<file path="src/rtl/fp16_to_int_converter.sv">
// FP16 (1/5/10, bias 15) to signed integer converter, one alignment shift per cycle.
// Optional build macro FP2INT_RNE_EN: round to nearest-even; otherwise truncate toward zero.
module fp16_to_int_converter #(
    parameter int OUT_WIDTH = 16
) (
    input  logic                 clk,
    input  logic                 rst_n,
    input  logic                 in_valid,
    output logic                 in_ready,
    input  logic [15:0]          x,
    output logic                 out_valid,
    input  logic                 out_ready,
    output logic [OUT_WIDTH-1:0] r,
    output logic                 negative,
    output logic                 zero,
    output logic                 overflow,
    output logic                 inf,
    output logic                 nan,
    output logic                 inexact
);

    localparam int CW = (OUT_WIDTH > 16) ? OUT_WIDTH + 1 : 17;
    localparam logic [OUT_WIDTH-1:0] MAX_POS = {1'b0, {(OUT_WIDTH-1){1'b1}}};
    localparam logic [OUT_WIDTH-1:0] MIN_NEG = {1'b1, {(OUT_WIDTH-1){1'b0}}};
    localparam logic [CW-1:0]        LIM_POS = CW'(MAX_POS);
    localparam logic [CW-1:0]        LIM_NEG = CW'(MIN_NEG);
    localparam logic [5:0]           SAT_E   = 6'(OUT_WIDTH + 14);

    typedef enum logic [1:0] {IDLE, SHIFT, ROUND, DONE} state_t;

    state_t                 state_q, state_d;
    logic                   sign_q, sign_d;
    logic [16:0]            mag_q, mag_d;
    logic                   guard_q, guard_d;
    logic                   sticky_q, sticky_d;
    logic                   left_q, left_d;
    logic [3:0]             cnt_q, cnt_d;
    logic                   out_valid_q, out_valid_d;
    logic [OUT_WIDTH-1:0]   r_q, r_d;
    logic                   neg_q, neg_d, zero_q, zero_d, ovf_q, ovf_d;
    logic                   inf_q, inf_d, nan_q, nan_d, inx_q, inx_d;

    logic [4:0]             x_exp, e_eff, rdist;
    logic [9:0]             x_man;
    logic [10:0]            m_in;
    logic                   inc, ovf_rnd, load;
    logic [16:0]            mag_rnd;
    logic [CW-1:0]          mag_ext;
    logic [OUT_WIDTH-1:0]   mag_w;

    assign x_exp = x[14:10];
    assign x_man = x[9:0];
    assign e_eff = (x_exp == 5'd0) ? 5'd1 : x_exp;
    assign m_in  = {x_exp != 5'd0, x_man};
    assign rdist = 5'd25 - e_eff;

`ifdef FP2INT_RNE_EN
    assign inc = guard_q & (sticky_q | mag_q[0]);
`else
    assign inc = 1'b0;
`endif

    assign mag_rnd = mag_q + 17'(inc);
    assign mag_ext = CW'(mag_rnd);
    assign ovf_rnd = sign_q ? (mag_ext > LIM_NEG) : (mag_ext > LIM_POS);
    assign mag_w   = mag_ext[OUT_WIDTH-1:0];

    always_comb begin
        state_d     = state_q;
        sign_d      = sign_q;
        mag_d       = mag_q;
        guard_d     = guard_q;
        sticky_d    = sticky_q;
        left_d      = left_q;
        cnt_d       = cnt_q;
        out_valid_d = out_valid_q;
        r_d         = r_q;
        neg_d       = neg_q;
        zero_d      = zero_q;
        ovf_d       = ovf_q;
        inf_d       = inf_q;
        nan_d       = nan_q;
        inx_d       = inx_q;
        load        = 1'b0;

        unique case (state_q)
            IDLE: begin
                if (in_valid) begin
                    sign_d = x[15];
                    if (x_exp == 5'h1F) begin
                        state_d     = DONE;
                        out_valid_d = 1'b1;
                        load        = 1'b1;
                        inx_d       = 1'b0;
                        nan_d       = (x_man != 10'd0);
                        inf_d       = (x_man == 10'd0);
                        ovf_d       = (x_man == 10'd0);
                        r_d         = (x_man != 10'd0) ? '0 : (x[15] ? MIN_NEG : MAX_POS);
                    end else if ({1'b0, e_eff} >= SAT_E) begin
                        // -2^(W-1) is representable exactly, so it alone does not flag overflow
                        state_d     = DONE;
                        out_valid_d = 1'b1;
                        load        = 1'b1;
                        r_d         = x[15] ? MIN_NEG : MAX_POS;
                        ovf_d       = !(x[15] && ({1'b0, e_eff} == SAT_E) && (x_man == 10'd0));
                        inf_d       = 1'b0;
                        nan_d       = 1'b0;
                        inx_d       = 1'b0;
                    end else begin
                        mag_d    = 17'(m_in);
                        guard_d  = 1'b0;
                        sticky_d = 1'b0;
                        if (e_eff >= 5'd25) begin
                            left_d = 1'b1;
                            cnt_d  = 4'(e_eff - 5'd25);
                        end else begin
                            left_d = 1'b0;
                            cnt_d  = (rdist > 5'd12) ? 4'd12 : 4'(rdist);
                        end
                        state_d = (cnt_d == 4'd0) ? ROUND : SHIFT;
                    end
                end
            end
            SHIFT: begin
                if (left_q) begin
                    mag_d = mag_q << 1;
                end else begin
                    mag_d    = mag_q >> 1;
                    guard_d  = mag_q[0];
                    sticky_d = sticky_q | guard_q;
                end
                cnt_d = cnt_q - 4'd1;
                if (cnt_q == 4'd1) state_d = ROUND;
            end
            ROUND: begin
                state_d     = DONE;
                out_valid_d = 1'b1;
                load        = 1'b1;
                ovf_d       = ovf_rnd;
                inf_d       = 1'b0;
                nan_d       = 1'b0;
                inx_d       = guard_q | sticky_q;
                if (ovf_rnd) r_d = sign_q ? MIN_NEG : MAX_POS;
                else         r_d = sign_q ? ('0 - mag_w) : mag_w;
            end
            DONE: begin
                if (out_ready) begin
                    state_d     = IDLE;
                    out_valid_d = 1'b0;
                end
            end
            default: state_d = IDLE;
        endcase

        if (load) begin
            neg_d  = r_d[OUT_WIDTH-1];
            zero_d = (r_d == '0);
        end
    end

    always_ff @(posedge clk or negedge rst_n) begin
        if (!rst_n) begin
            state_q     <= IDLE;
            sign_q      <= 1'b0;
            mag_q       <= '0;
            guard_q     <= 1'b0;
            sticky_q    <= 1'b0;
            left_q      <= 1'b0;
            cnt_q       <= '0;
            out_valid_q <= 1'b0;
            r_q         <= '0;
            neg_q       <= 1'b0;
            zero_q      <= 1'b0;
            ovf_q       <= 1'b0;
            inf_q       <= 1'b0;
            nan_q       <= 1'b0;
            inx_q       <= 1'b0;
        end else begin
            state_q     <= state_d;
            sign_q      <= sign_d;
            mag_q       <= mag_d;
            guard_q     <= guard_d;
            sticky_q    <= sticky_d;
            left_q      <= left_d;
            cnt_q       <= cnt_d;
            out_valid_q <= out_valid_d;
            r_q         <= r_d;
            neg_q       <= neg_d;
            zero_q      <= zero_d;
            ovf_q       <= ovf_d;
            inf_q       <= inf_d;
            nan_q       <= nan_d;
            inx_q       <= inx_d;
        end
    end

    assign in_ready  = (state_q == IDLE);
    assign out_valid = out_valid_q;
    assign r         = r_q;
    assign negative  = neg_q;
    assign zero      = zero_q;
    assign overflow  = ovf_q;
    assign inf       = inf_q;
    assign nan       = nan_q;
    assign inexact   = inx_q;

endmodule

</file>
<file path="config.mk">
export PLATFORM = asap7
export DESIGN_NAME = fp16_to_int_converter
export DESIGN_NICKNAME = d
export VERILOG_FILES = /design/src/rtl/fp16_to_int_converter.sv
export SDC_FILE = /design/constraint.sdc
export NUM_CORES = 1
export LEC_CHECK = 0
export BUFFER_PORTS_ARGS = -buffer_cell BUFx4_ASAP7_75t_R
export CAP_MARGIN = 10
export CORE_MARGIN = 2
export CORE_UTILIZATION = 60
export CORNER = BC
export CTS_CLUSTER_SIZE = 40
export DETAILED_ROUTE_END_ITERATION = 8
export GPL_ROUTABILITY_DRIVEN = 1
export PLACE_DENSITY = 0.79
export REMOVE_ABC_BUFFERS = 1
export SLEW_MARGIN = 25
export SYNTH_ARGS = -nofsm -noshare
export SYNTH_HDL_FRONTEND = slang
export SYNTH_SLANG_ARGS = --single-unit
</file>
<file path="constraint.sdc">
# times in ps, capacitances in fF
create_clock -name clk -period 245 [get_ports clk]
set_input_delay 24.5 -clock clk [delete_from_list [all_inputs] [get_ports clk]]
set_output_delay 24.5 -clock clk [all_outputs]
set_load 1 [all_outputs]
</file>
==> out/metrics.csv, run 1 <==
metric,value,unit
"most common cell after layout, fill and taps aside",INVx1,
Seq pwr share,26.9,%
largest net degree at the start of global routing,51,
#FFs+latches synth,50,
clock power share,6.1,%
Worst Path Required,276,ps
pwr dens,37600,nW/um^2
post-synthesis compound-gate area fraction,29.3,%
slew margin rel.,68.6,%
final setup fails,0,
max cap viols,0,
routed len/inst,1.85,um
vias in the first global route,3564,
Routed WL,1040,um
DP HPWL,848,um
Nets,515,
starting density of the core,63.0,%
total I/O pin count,44,
fillcell total,468,
die area,176,um^2
top cell type's share of synthesized area,36.8,%
Mapped Cells,394,
post-synthesis sequential area ratio,36.8,%
Final ANT Viol Nets,0,
clock sink count,50,
post-route design area,60.5,um^2
post-synthesis to final-layout area growth,17.4,%
Comb pwr share,67.0,%
Slew @ Worst Pin,101,ps
Yosys warning total,1,
Crit path largest cell delay,61,ps
critical path peak fanout,7,
"Hold Vio Cnt, Final",0,
status,finished clean,
Max IR drop VDD,9860,uV
final worst path period need,234,ps
fin. max-slew vios,0,
row count,33,
# hold bufs at CTS,1,
Async SR Flop Fraction,100,%
beginning of the worst hold path,x[10],
dpl cell area,59.7,um^2
Area contributors post-synth,"DFFASRHQNx1, AO21x1, INVx1",
Num CTS Buffers,5,
cts repair resizes,0,
Sw Share,40.7,%
total global routing overflow,0,
CORE AREA,81.8,um^2
share of layout cells above drive strength 1,33.7,%
P_sw,0.000925,W
GRT Util Overall,7.09,%
RSZ-0062 raised after global routing,false,
Clock Tree Buf Depth,2,
"Avg Cell Area, Syn",0.131,um^2
Leak,30.8,nW
internal power,0.00135,W
XOR/XNOR Fraction of Synth Area,3.74,%
crit path cell chain,AND3x1 > NAND3x2 > NOR2x2 > OR4x1 > NOR2x1 > AND5x1 > AO31x2,
Setup Buffers After CTS,0,
adder-cell share of the synthesized area,0,%
Avg Vias per Cell,6.99,
Setup WS post-layout,10.6,ps
Synth area leader,DFFASRHQNx1,
"commonest cells after routing, fill and taps aside","INVx1, AO21x1, DFFASRHQNx1, TIEHIx1, BUFx4",
clock latency at the later pin of the worst-skew pair,43,ps
area of the mapped netlist,51.5,um^2
setup TNS,0,ps
Ant. Diodes,0,
Chip Height,13.3,um
Die W,13.3,um
CP startpoint,state_q[0]$_DFFE_PN0P_,
Clock transition at path regs,34,ps
routed via count,3929,
reg-to-reg startpoint,state_q[0]$_DFFE_PN0P_,
global-route wire length before repair,1690,um
Crit-path slowest cell,DFFASRHQNx1,
dpl ws,17.1,ps
largest family of logic cells by synthesized area,compound AO/OA/AOI/OAI gates,
ys flop type,DFFASRHQNx1,
CTS tree,built,
Crit. End Element,register,
Crit Path Category,reg2reg,
DR pass1 iterations,4,
DRC Markers,0,
drt first-iter violations,119,
CP Launch Type,register,
RePlAce Congestion,0.589,
Final period util,95.7,%
IO Port Bufs,43,
worst hold path class,in2reg,
CTS H-tree lvls,2,
clock skew,4.32,ps
"Arr. time, crit path",265,ps
fmax,4270,MHz
Power Total,0.00227,W
simple-gate portion of the synthesized area,19.6,%
Yosys cell types,42,
Root Buffer,BUFx2,
[power groups by stage]
| stage | logic [W] | clock network [W] | registers [W] |
|---|---|---|---|
| floorplan | 0.00108 | 0 | 0.000686 |
| global placement | 0.00151 | 0 | 0.000620 |
| detailed placement | 0.00152 | 0 | 0.000622 |
| CTS | 0.00152 | 0.000140 | 0.000612 |
| global route | 0.00159 | 0.000149 | 0.000621 |
| finish | 0.00152 | 0.000139 | 0.000612 |
[state kept, by name, indices dropped and copies added, names as in the netlist, 2 cells and up]
| signal | flops |
|---|---|
| mag_q | 17 |
| cnt_q | 4 |
| r | 16 |
| state_q | 2 |
[metal layers]
layer / routed length (um) / GRT usage, % / up-vias
M4: 108 / 1.85 / 28
M7: 0 / 0 / -
M3: 511 / 14.4 / 265
M1: - / - / 1513
M2: 400 / 16.8 / 2123
M5: 22 / 1.28 / 0
M6: 0 / 0 / 0
[final timing paths]
| path | slack, ps | cells after the start | endpoint |
|---|---|---|---|
| max | 11 | 7 | zero$_DFFE_PN0P_ |
| max reg2reg | 11 | 7 | zero$_DFFE_PN0P_ |
| max in group asynchronous | 201 | 3 | r[13]$_DFF_PN0_ |
| min | 4 | 2 | inf$_DFFE_PN0P_ |
| min in group asynchronous | 9 | 3 | cnt_q[3]$_DFFE_PN0P_ |
| min reg2reg | 39 | 1 | inexact$_DFFE_PN0P_ |
[metrics by stage]
stage	util, %	std cells	hold slack (ps)
after global routing	73.9	562	2.26
after floorplan	-	415	7.60
after CTS	73.8	560	0.0251
after global placement	72.9	551	38.1
final	73.9	562	4.33
after detailed placement	72.9	551	38.3
[critical path: cells and delay by family (launching register included)]
kind            cells  cell delay, ps
compound gates      1              16
simple gates        6             144
flops               1              61
[layout make-up]
class	instances	area (um^2)	share of cell area, %
Clock buffer	6	0.437	0.723
Clock inverter	2	0.160	0.265
Inverter	63	2.76	4.56
Multi-Input combinational cell	252	27.1	44.8
Sequential cell	50	19.0	31.3
Tap cell	66	1.92	3.18
Tie cell	50	2.19	3.62
Timing Repair Buffer	73	6.97	11.5
[logic make-up (layout without fill, tap and decap cells)]
logic type | Yosys count | after routing
simple gates | 105 | 105
xor+xnor | 12 | 12
compound gates | 135 | 135
buf+inv | 91 | 144
flops | 50 | 50
other cells | 1 | 50
[cells in the mapped netlist, types with 5 or more instances]
cell type,n
NAND2x1,26
DFFASRHQNx1,50
OA211x2,21
XNOR2x2,11
AO21x1,52
AOI21x1,7
AND3x1,15
BUFx2,14
AO221x1,8
NOR2x1,13
OR3x1,10
OAI21x1,6
BUFx6f,5
BUFx3,6
INVx1,63
AND4x1,6
AND2x2,13
OA21x2,21
No activity file was read; power rests on OpenSTA's default activity.
==> run 2, diff against run 1 <==
--- a/config.mk
+++ b/config.mk
@@ -13,7 +13,9 @@
 export CTS_CLUSTER_SIZE = 40
 export DETAILED_ROUTE_END_ITERATION = 8
 export GPL_ROUTABILITY_DRIVEN = 1
+export GPL_TIMING_DRIVEN = 0
 export PLACE_DENSITY = 0.79
+export RECOVER_POWER = 100
 export REMOVE_ABC_BUFFERS = 1
 export SLEW_MARGIN = 25
 export SYNTH_ARGS = -nofsm -noshare
==> out/metrics.csv, run 2 (same netlist as run 1, synthesis figures left out) <==
metric,value,unit,change
vias in the first global route,3547,,"was 3,564"
drt first-iter violations,170,,was 119
Inst Count DP,524,,was 551
final hold slack,2.49,ps,was 4.33 ps
most frequent CP cell,AND4x1,,
Routed WL,1070,um,was 1040 um
IO Port Bufs,43,,unchanged
CP Launch Type,register,,unchanged
die area,176,um^2,unchanged
Max IR drop VDD,9930,uV,was 9860 uV
Die W,13.3,um,unchanged
fin. max-slew vios,0,,unchanged
clock latency at the later pin of the worst-skew pair,44,ps,was 43 ps
crit path cell chain,AND4x1 > AND4x1 > OA211x2 > AO221x2 > AOI221x1 > AND5x1 > AO31x2,,was AND3x1 > NAND3x2 > NOR2x2 > OR4x1 > NOR2x1 > AND5x1 > AO31x2
worst hold path class,in2reg,,unchanged
post-synthesis to final-layout area growth,17.2,%,was 17.4%
GRT Util Overall,7.27,%,was 7.09%
clock sink count,50,,unchanged
"commonest cells after routing, fill and taps aside","INVx1, AO21x1, DFFASRHQNx1, TIEHIx1, BUFx4",,unchanged
"Arr. time, crit path",268,ps,was 265 ps
fmax,4230,MHz,was 4270 MHz
share of layout cells above drive strength 1,33.5,%,was 33.7%
Crit path max-delay family,compound AO/OA/AOI/OAI gates,,was simple AND/OR/NAND/NOR gates
Final ANT Viol Nets,0,,unchanged
critical path peak fanout,11,,was 7
Worst Path Required,277,ps,was 276 ps
slew margin rel.,44.3,%,was 68.6%
total global routing overflow,0,,unchanged
DP HPWL,781,um,was 848 um
CORE AREA,81.8,um^2,unchanged
Leak,30.6,nW,was 30.8 nW
Slew @ Worst Pin,178,ps,was 101 ps
global-route wire length before repair,1730,um,was 1690 um
routed len/inst,1.92,um,was 1.85 um
post-route design area,60.4,um^2,was 60.5 um^2
"most common cell after layout, fill and taps aside",INVx1,,unchanged
Worst Path Buf+Inv,0,,unchanged
DRC Markers,0,,unchanged
status,finished clean,,unchanged
row count,33,,unchanged
Crit. End Element,register,,unchanged
final setup fails,0,,unchanged
CTS H-tree lvls,2,,unchanged
Crit path largest cell delay,55,ps,was 61 ps
final worst path period need,236,ps,was 234 ps
Ant. Diodes,0,,unchanged
Power Total,0.00230,W,was 0.00227 W
Nets,511,,was 515
Crit Path Category,reg2reg,,unchanged
Num CTS Buffers,5,,unchanged
max cap viols,0,,unchanged
DR pass1 iterations,4,,unchanged
Avg Vias per Cell,7.08,,was 6.99
Clock transition at path regs,37,ps,was 34 ps
routed via count,3949,,"was 3,929"
Chip Height,13.3,um,unchanged
dpl cell area,57.3,um^2,was 59.7 um^2
"Hold Vio Cnt, Final",0,,unchanged
Clock Tree Buf Depth,2,,unchanged
max reg flops,17,,unchanged
clock skew,4.65,ps,was 4.32 ps
Finished Layout Cells,558,,was 562
Crit-path slowest cell,DFFASRHQNx1,,unchanged
RePlAce Congestion,0.547,,was 0.589
Final period util,96.4,%,was 95.7%
total I/O pin count,44,,unchanged
largest net degree at the start of global routing,51,,unchanged
largest register by flop count,mag_q,,unchanged
CTS tree,built,,unchanged
RSZ-0062 raised after global routing,false,,unchanged
starting density of the core,63.0,%,unchanged
Root Buffer,BUFx2,,unchanged
pwr dens,38100,nW/um^2,"was 37,600 nW/um^2"
==> run 2: cell count changes in the layout (fill, tap and decap cells not counted), sizes merged <==
cell	before	now
BUF	79	75
==> run 2: through the flow <==
step | setup TNS, ps | setup slack, ps | util (%)
6_report | 0 | 8.86 | 73.8
3_3_place_gp | -427 | -69.9 | 70.1
2_1_floorplan | -44.7 | -44.7 | -
3_5_place_dp | -408 | -70.4 | 70.1
5_1_grt | 0 | 2.70 | 73.8
4_1_cts | 0 | 1.06 | 73.3
==> run 2: path summary, 6_finish.rpt <==
check,start,end,slack (ps),cells past startpoint
min in group asynchronous,rst_n,cnt_q[3]$_DFFE_PN0P_,23,3
worst min-delay path,x[10],inf$_DFFE_PN0P_,2,2
max in group asynchronous,rst_n,r[9]$_DFF_PN0_,175,3
worst min register to register,inexact$_DFFE_PN0P_,inexact$_DFFE_PN0P_,40,1
worst max-delay path,mag_q[10]$_DFFE_PN0P_,zero$_DFFE_PN0P_,9,7
worst max register to register,mag_q[10]$_DFFE_PN0P_,zero$_DFFE_PN0P_,9,7
==> run 2: routing by layer <==
metal | global-route usage, % | up-vias | wire length, um
M3 | 14.5 | 249 | 526
M7 | 0 | - | 0
M6 | 0 | 0 | 0
M2 | 17.4 | 2168 | 416
M1 | - | 1505 | -
M5 | 1.44 | 0 | 20
M4 | 1.83 | 27 | 110
==> run 2: timing repair <==
action | in CTS | in global routing
hold endpoints to repair | 51 | 4
gates resized for setup | 1 | 2
pin swaps | 0 | 1
setup buffers | 18 | 5
setup endpoints to repair | 37 | 2
hold buffers | 2 | 1
==> run 2: cell type report <==
cell class | count | area (um^2)
flip-flops and latches | 50 | 19.0
multi-input cells | 252 | 27.1
well taps | 66 | 1.92
fillers | 475 | 21.4
repair buffers | 69 | 6.62
inverters | 63 | 2.77
tie cells | 50 | 2.19
clock buffers | 6 | 0.598
clock inverters | 2 | 0.190
==> run 2: power by group <==
group | total (W) | switching (W) | leakage, nW | internal [W]
clock network | 0.000169 | 0.000106 | 0.593 | 0.0000629
registers | 0.000618 | 0.000108 | 5.74 | 0.000509
logic | 0.00152 | 0.000719 | 24.3 | 0.000798
total | 0.00230 | 0.000933 | 30.6 | 0.00137
==> run 3, diff against run 2 <==
--- a/config.mk
+++ b/config.mk
@@ -8,13 +8,13 @@
 export BUFFER_PORTS_ARGS = -buffer_cell BUFx4_ASAP7_75t_R
 export CAP_MARGIN = 10
 export CORE_MARGIN = 2
-export CORE_UTILIZATION = 60
+export CORE_UTILIZATION = 54
 export CORNER = BC
 export CTS_CLUSTER_SIZE = 40
 export DETAILED_ROUTE_END_ITERATION = 8
 export GPL_ROUTABILITY_DRIVEN = 1
 export GPL_TIMING_DRIVEN = 0
-export PLACE_DENSITY = 0.79
+export PLACE_DENSITY = 0.75
 export RECOVER_POWER = 100
 export REMOVE_ABC_BUFFERS = 1
 export SLEW_MARGIN = 25
==> constraint.sdc (replaced) <==
# times in ps, capacitances in fF
create_clock -name clk -period 190 [get_ports clk]
set_input_delay 19 -clock clk [delete_from_list [all_inputs] [get_ports clk]]
set_output_delay 19 -clock clk [all_outputs]
set_load 1 [all_outputs]
==> out/metrics.csv, run 3 (same netlist as run 1, synthesis figures left out) <==
metric,value,unit,change
wire length on M2,435,um,was 416 um
IO Port Bufs,43,,unchanged
vias in the first global route,3819,,"was 3,547"
die area,190,um^2,was 176 um^2
CP Launch Type,register,,unchanged
area of the multi-input gates,28.8,um^2,was 27.1 um^2
Sw Share,39.8,%,was 40.5%
Worst Path Required,223,ps,was 277 ps
clock skew,4.41,ps,was 4.65 ps
DRC Markers,0,,unchanged
reg2reg path depth,9,,was 7
clock latency at the later pin of the worst-skew pair,43,ps,was 44 ps
drt first-iter violations,118,,was 170
beginning of the worst hold path,x[4],,was x[10]
Reg area,19.0,um^2,unchanged
CTS H-tree lvls,2,,unchanged
Final period util,117,%,was 96.4%
post-route design area,67.5,um^2,was 60.4 um^2
clock power share,5.3,%,was 7.3%
global-route wire length before repair,1950,um,was 1730 um
Root Buffer,BUFx2,,unchanged
total I/O pin count,44,,unchanged
worst hold path class,in2reg,,unchanged
post-synthesis to final-layout area growth,30.9,%,was 17.2%
"Arr. time, crit path",256,ps,was 268 ps
Setup WS post-layout,-33.0,ps,was 8.86 ps
most frequent CP cell,BUFx3,,was AND4x1
P_sw,0.00138,W,was 0.000933 W
Max IR drop VDD,14100,uV,was 9930 uV
CTS tree,built,,unchanged
clock sink count,50,,unchanged
setup TNS,-373,ps,was 0 ps
RSZ-0062 raised after global routing,true,,was false
Crit path largest cell delay,50,ps,was 55 ps
dpl ws,-127,ps,was -70.4 ps
crit path cell chain,BUFx3 > BUFx3 > INVx1 > OA211x2 > AOI21x1 > AO221x1 > NOR2x1 > AND5x1 > AO31x2,,was AND4x1 > AND4x1 > OA211x2 > AO221x2 > AOI221x1 > AND5x1 > AO31x2
largest net degree at the start of global routing,39,,was 51
Ant. Diodes,0,,unchanged
Seq pwr share,22.5,%,was 26.8%
Num CTS Buffers,5,,unchanged
internal power,0.00209,W,was 0.00137 W
DR WL M3,651,um,was 526 um
fin. max-slew vios,0,,unchanged
routed len/inst,2.11,um,was 1.92 um
CP startpoint,mag_q[1]$_DFFE_PN0P_,,was mag_q[10]$_DFFE_PN0P_
WHS Path Cells,3,,was 2
final hold slack,5.32,ps,was 2.49 ps
fillcell total,442,,was 475
fmax,4480,MHz,was 4230 MHz
failing checks,negative setup slack,,
"most common cell after layout, fill and taps aside",INVx1,,unchanged
"commonest cells after routing, fill and taps aside","INVx1, AO21x1, DFFASRHQNx1, TIEHIx1, BUFx3",,"was INVx1, AO21x1, DFFASRHQNx1, TIEHIx1, BUFx4"
CORE AREA,91.3,um^2,was 81.8 um^2
Chip Height,13.8,um,was 13.3 um
DR pass1 iterations,4,,unchanged
Routed WL,1290,um,was 1070 um
total global routing overflow,0,,unchanged
Slew @ Worst Pin,132,ps,was 178 ps
Crit. End Element,register,,unchanged
row count,35,,was 33
final setup fails,29,,was 0
Comb pwr share,72.1,%,was 65.9%
Final ANT Viol Nets,0,,unchanged
Nets,562,,was 511
R2R Setup Slk,-33,ps,was 9 ps
Clock Tree Buf Depth,2,,unchanged
GRT Util Overall,7.61,%,was 7.27%
starting density of the core,56.4,%,was 63.0%
slew margin rel.,58.8,%,was 44.3%
DP HPWL,794,um,was 781 um
share of layout cells above drive strength 1,41.6,%,was 33.5%
status,finished with violations,,was finished clean
M4 WL,180,um,was 110 um
critical path peak fanout,4,,was 11
RePlAce Congestion,0.561,,was 0.547
largest register by flop count,mag_q,,unchanged
dpl cell area,57.4,um^2,was 57.3 um^2
final worst path period need,223,ps,was 236 ps
max reg flops,17,,unchanged
Die W,13.8,um,was 13.3 um
Crit Path Category,reg2reg,,unchanged
"Hold Vio Cnt, Final",0,,unchanged
Crit-path slowest cell,DFFASRHQNx1,,unchanged
pwr dens,51400,nW/um^2,"was 38,100 nW/um^2"
Clock transition at path regs,36,ps,was 37 ps
Leak,37.3,nW,was 30.6 nW
reg-to-reg startpoint,mag_q[1]$_DFFE_PN0P_,,was mag_q[10]$_DFFE_PN0P_
Avg Vias per Cell,7.23,,was 7.08
routed via count,4434,,"was 3,949"
max cap viols,0,,unchanged
-- run 3: cell count changes in the layout (fill, tap and decap cells not counted), sizes merged --
cell   delta
AND2      +1
BUF      +45
NAND2     +4
OA211     +1
-- run 3: metrics by stage --
stage               utilization (%)  std cells  power [W]
floorplan                         -        415    0.00228
CTS                            70.9        596    0.00323
global placement               62.9        528    0.00261
detailed placement             62.9        528    0.00263
finish                         73.9        613    0.00347
global route                   73.9        613    0.00357
-- run 3: area by class of cell --
cell class | instances | share of cell area, %
clock buffers | 6 | 0.648
clock inverters | 2 | 0.238
inverters | 63 | 4.21
multi-input cells | 258 | 42.6
flip-flops and latches | 50 | 28.1
well taps | 70 | 3.03
tie cells | 50 | 3.24
repair buffers | 114 | 17.9
-- run 3: routing by layer --
metal  part of all wire (%)  GRT usage, %  vias up
M7                        0             0        -
M6                        0             0        0
M1                        -             -     1616
M2                       34          17.7     2377
M3                       50          15.8      405
M5                      1.9          1.26        0
M4                       14          1.97       36
-- run 3: worst paths after layout --
check	to
setup / recovery	zero$_DFFE_PN0P_
hold / removal	mag_q[4]$_DFFE_PN0P_
setup reg to reg	zero$_DFFE_PN0P_
hold reg to reg	inexact$_DFFE_PN0P_
max in group asynchronous	mag_q[8]$_DFFE_PN0P_
min in group asynchronous	r[7]$_DFF_PN0_
-- run 3: power groups by stage --
stage | Clock [W] | Combinational, W | Sequential (W)
after floorplan | 0 | 0.00139 | 0.000885
after global placement | 0 | 0.00169 | 0.000917
after detailed placement | 0 | 0.00171 | 0.000919
after CTS | 0.000186 | 0.00226 | 0.000777
after global routing | 0.000194 | 0.00259 | 0.000791
final | 0.000186 | 0.00250 | 0.000782
-- run 3: critical path, delay by kind of cell (launching register included) --
kind | cells | cell delay (ps)
compound gates | 4 | 72
flops | 1 | 50
buf+inv | 3 | 50
simple gates | 2 | 40
-- run 3: what timing repair did --
item,in CTS,in global routing
pin swaps,13,19
setup endpoints to repair,50,26
endpoints found under the hold margin,52,0
hold buffers,5,0
gates resized for setup,30,21
gates cloned,4,4
setup buffers,51,14
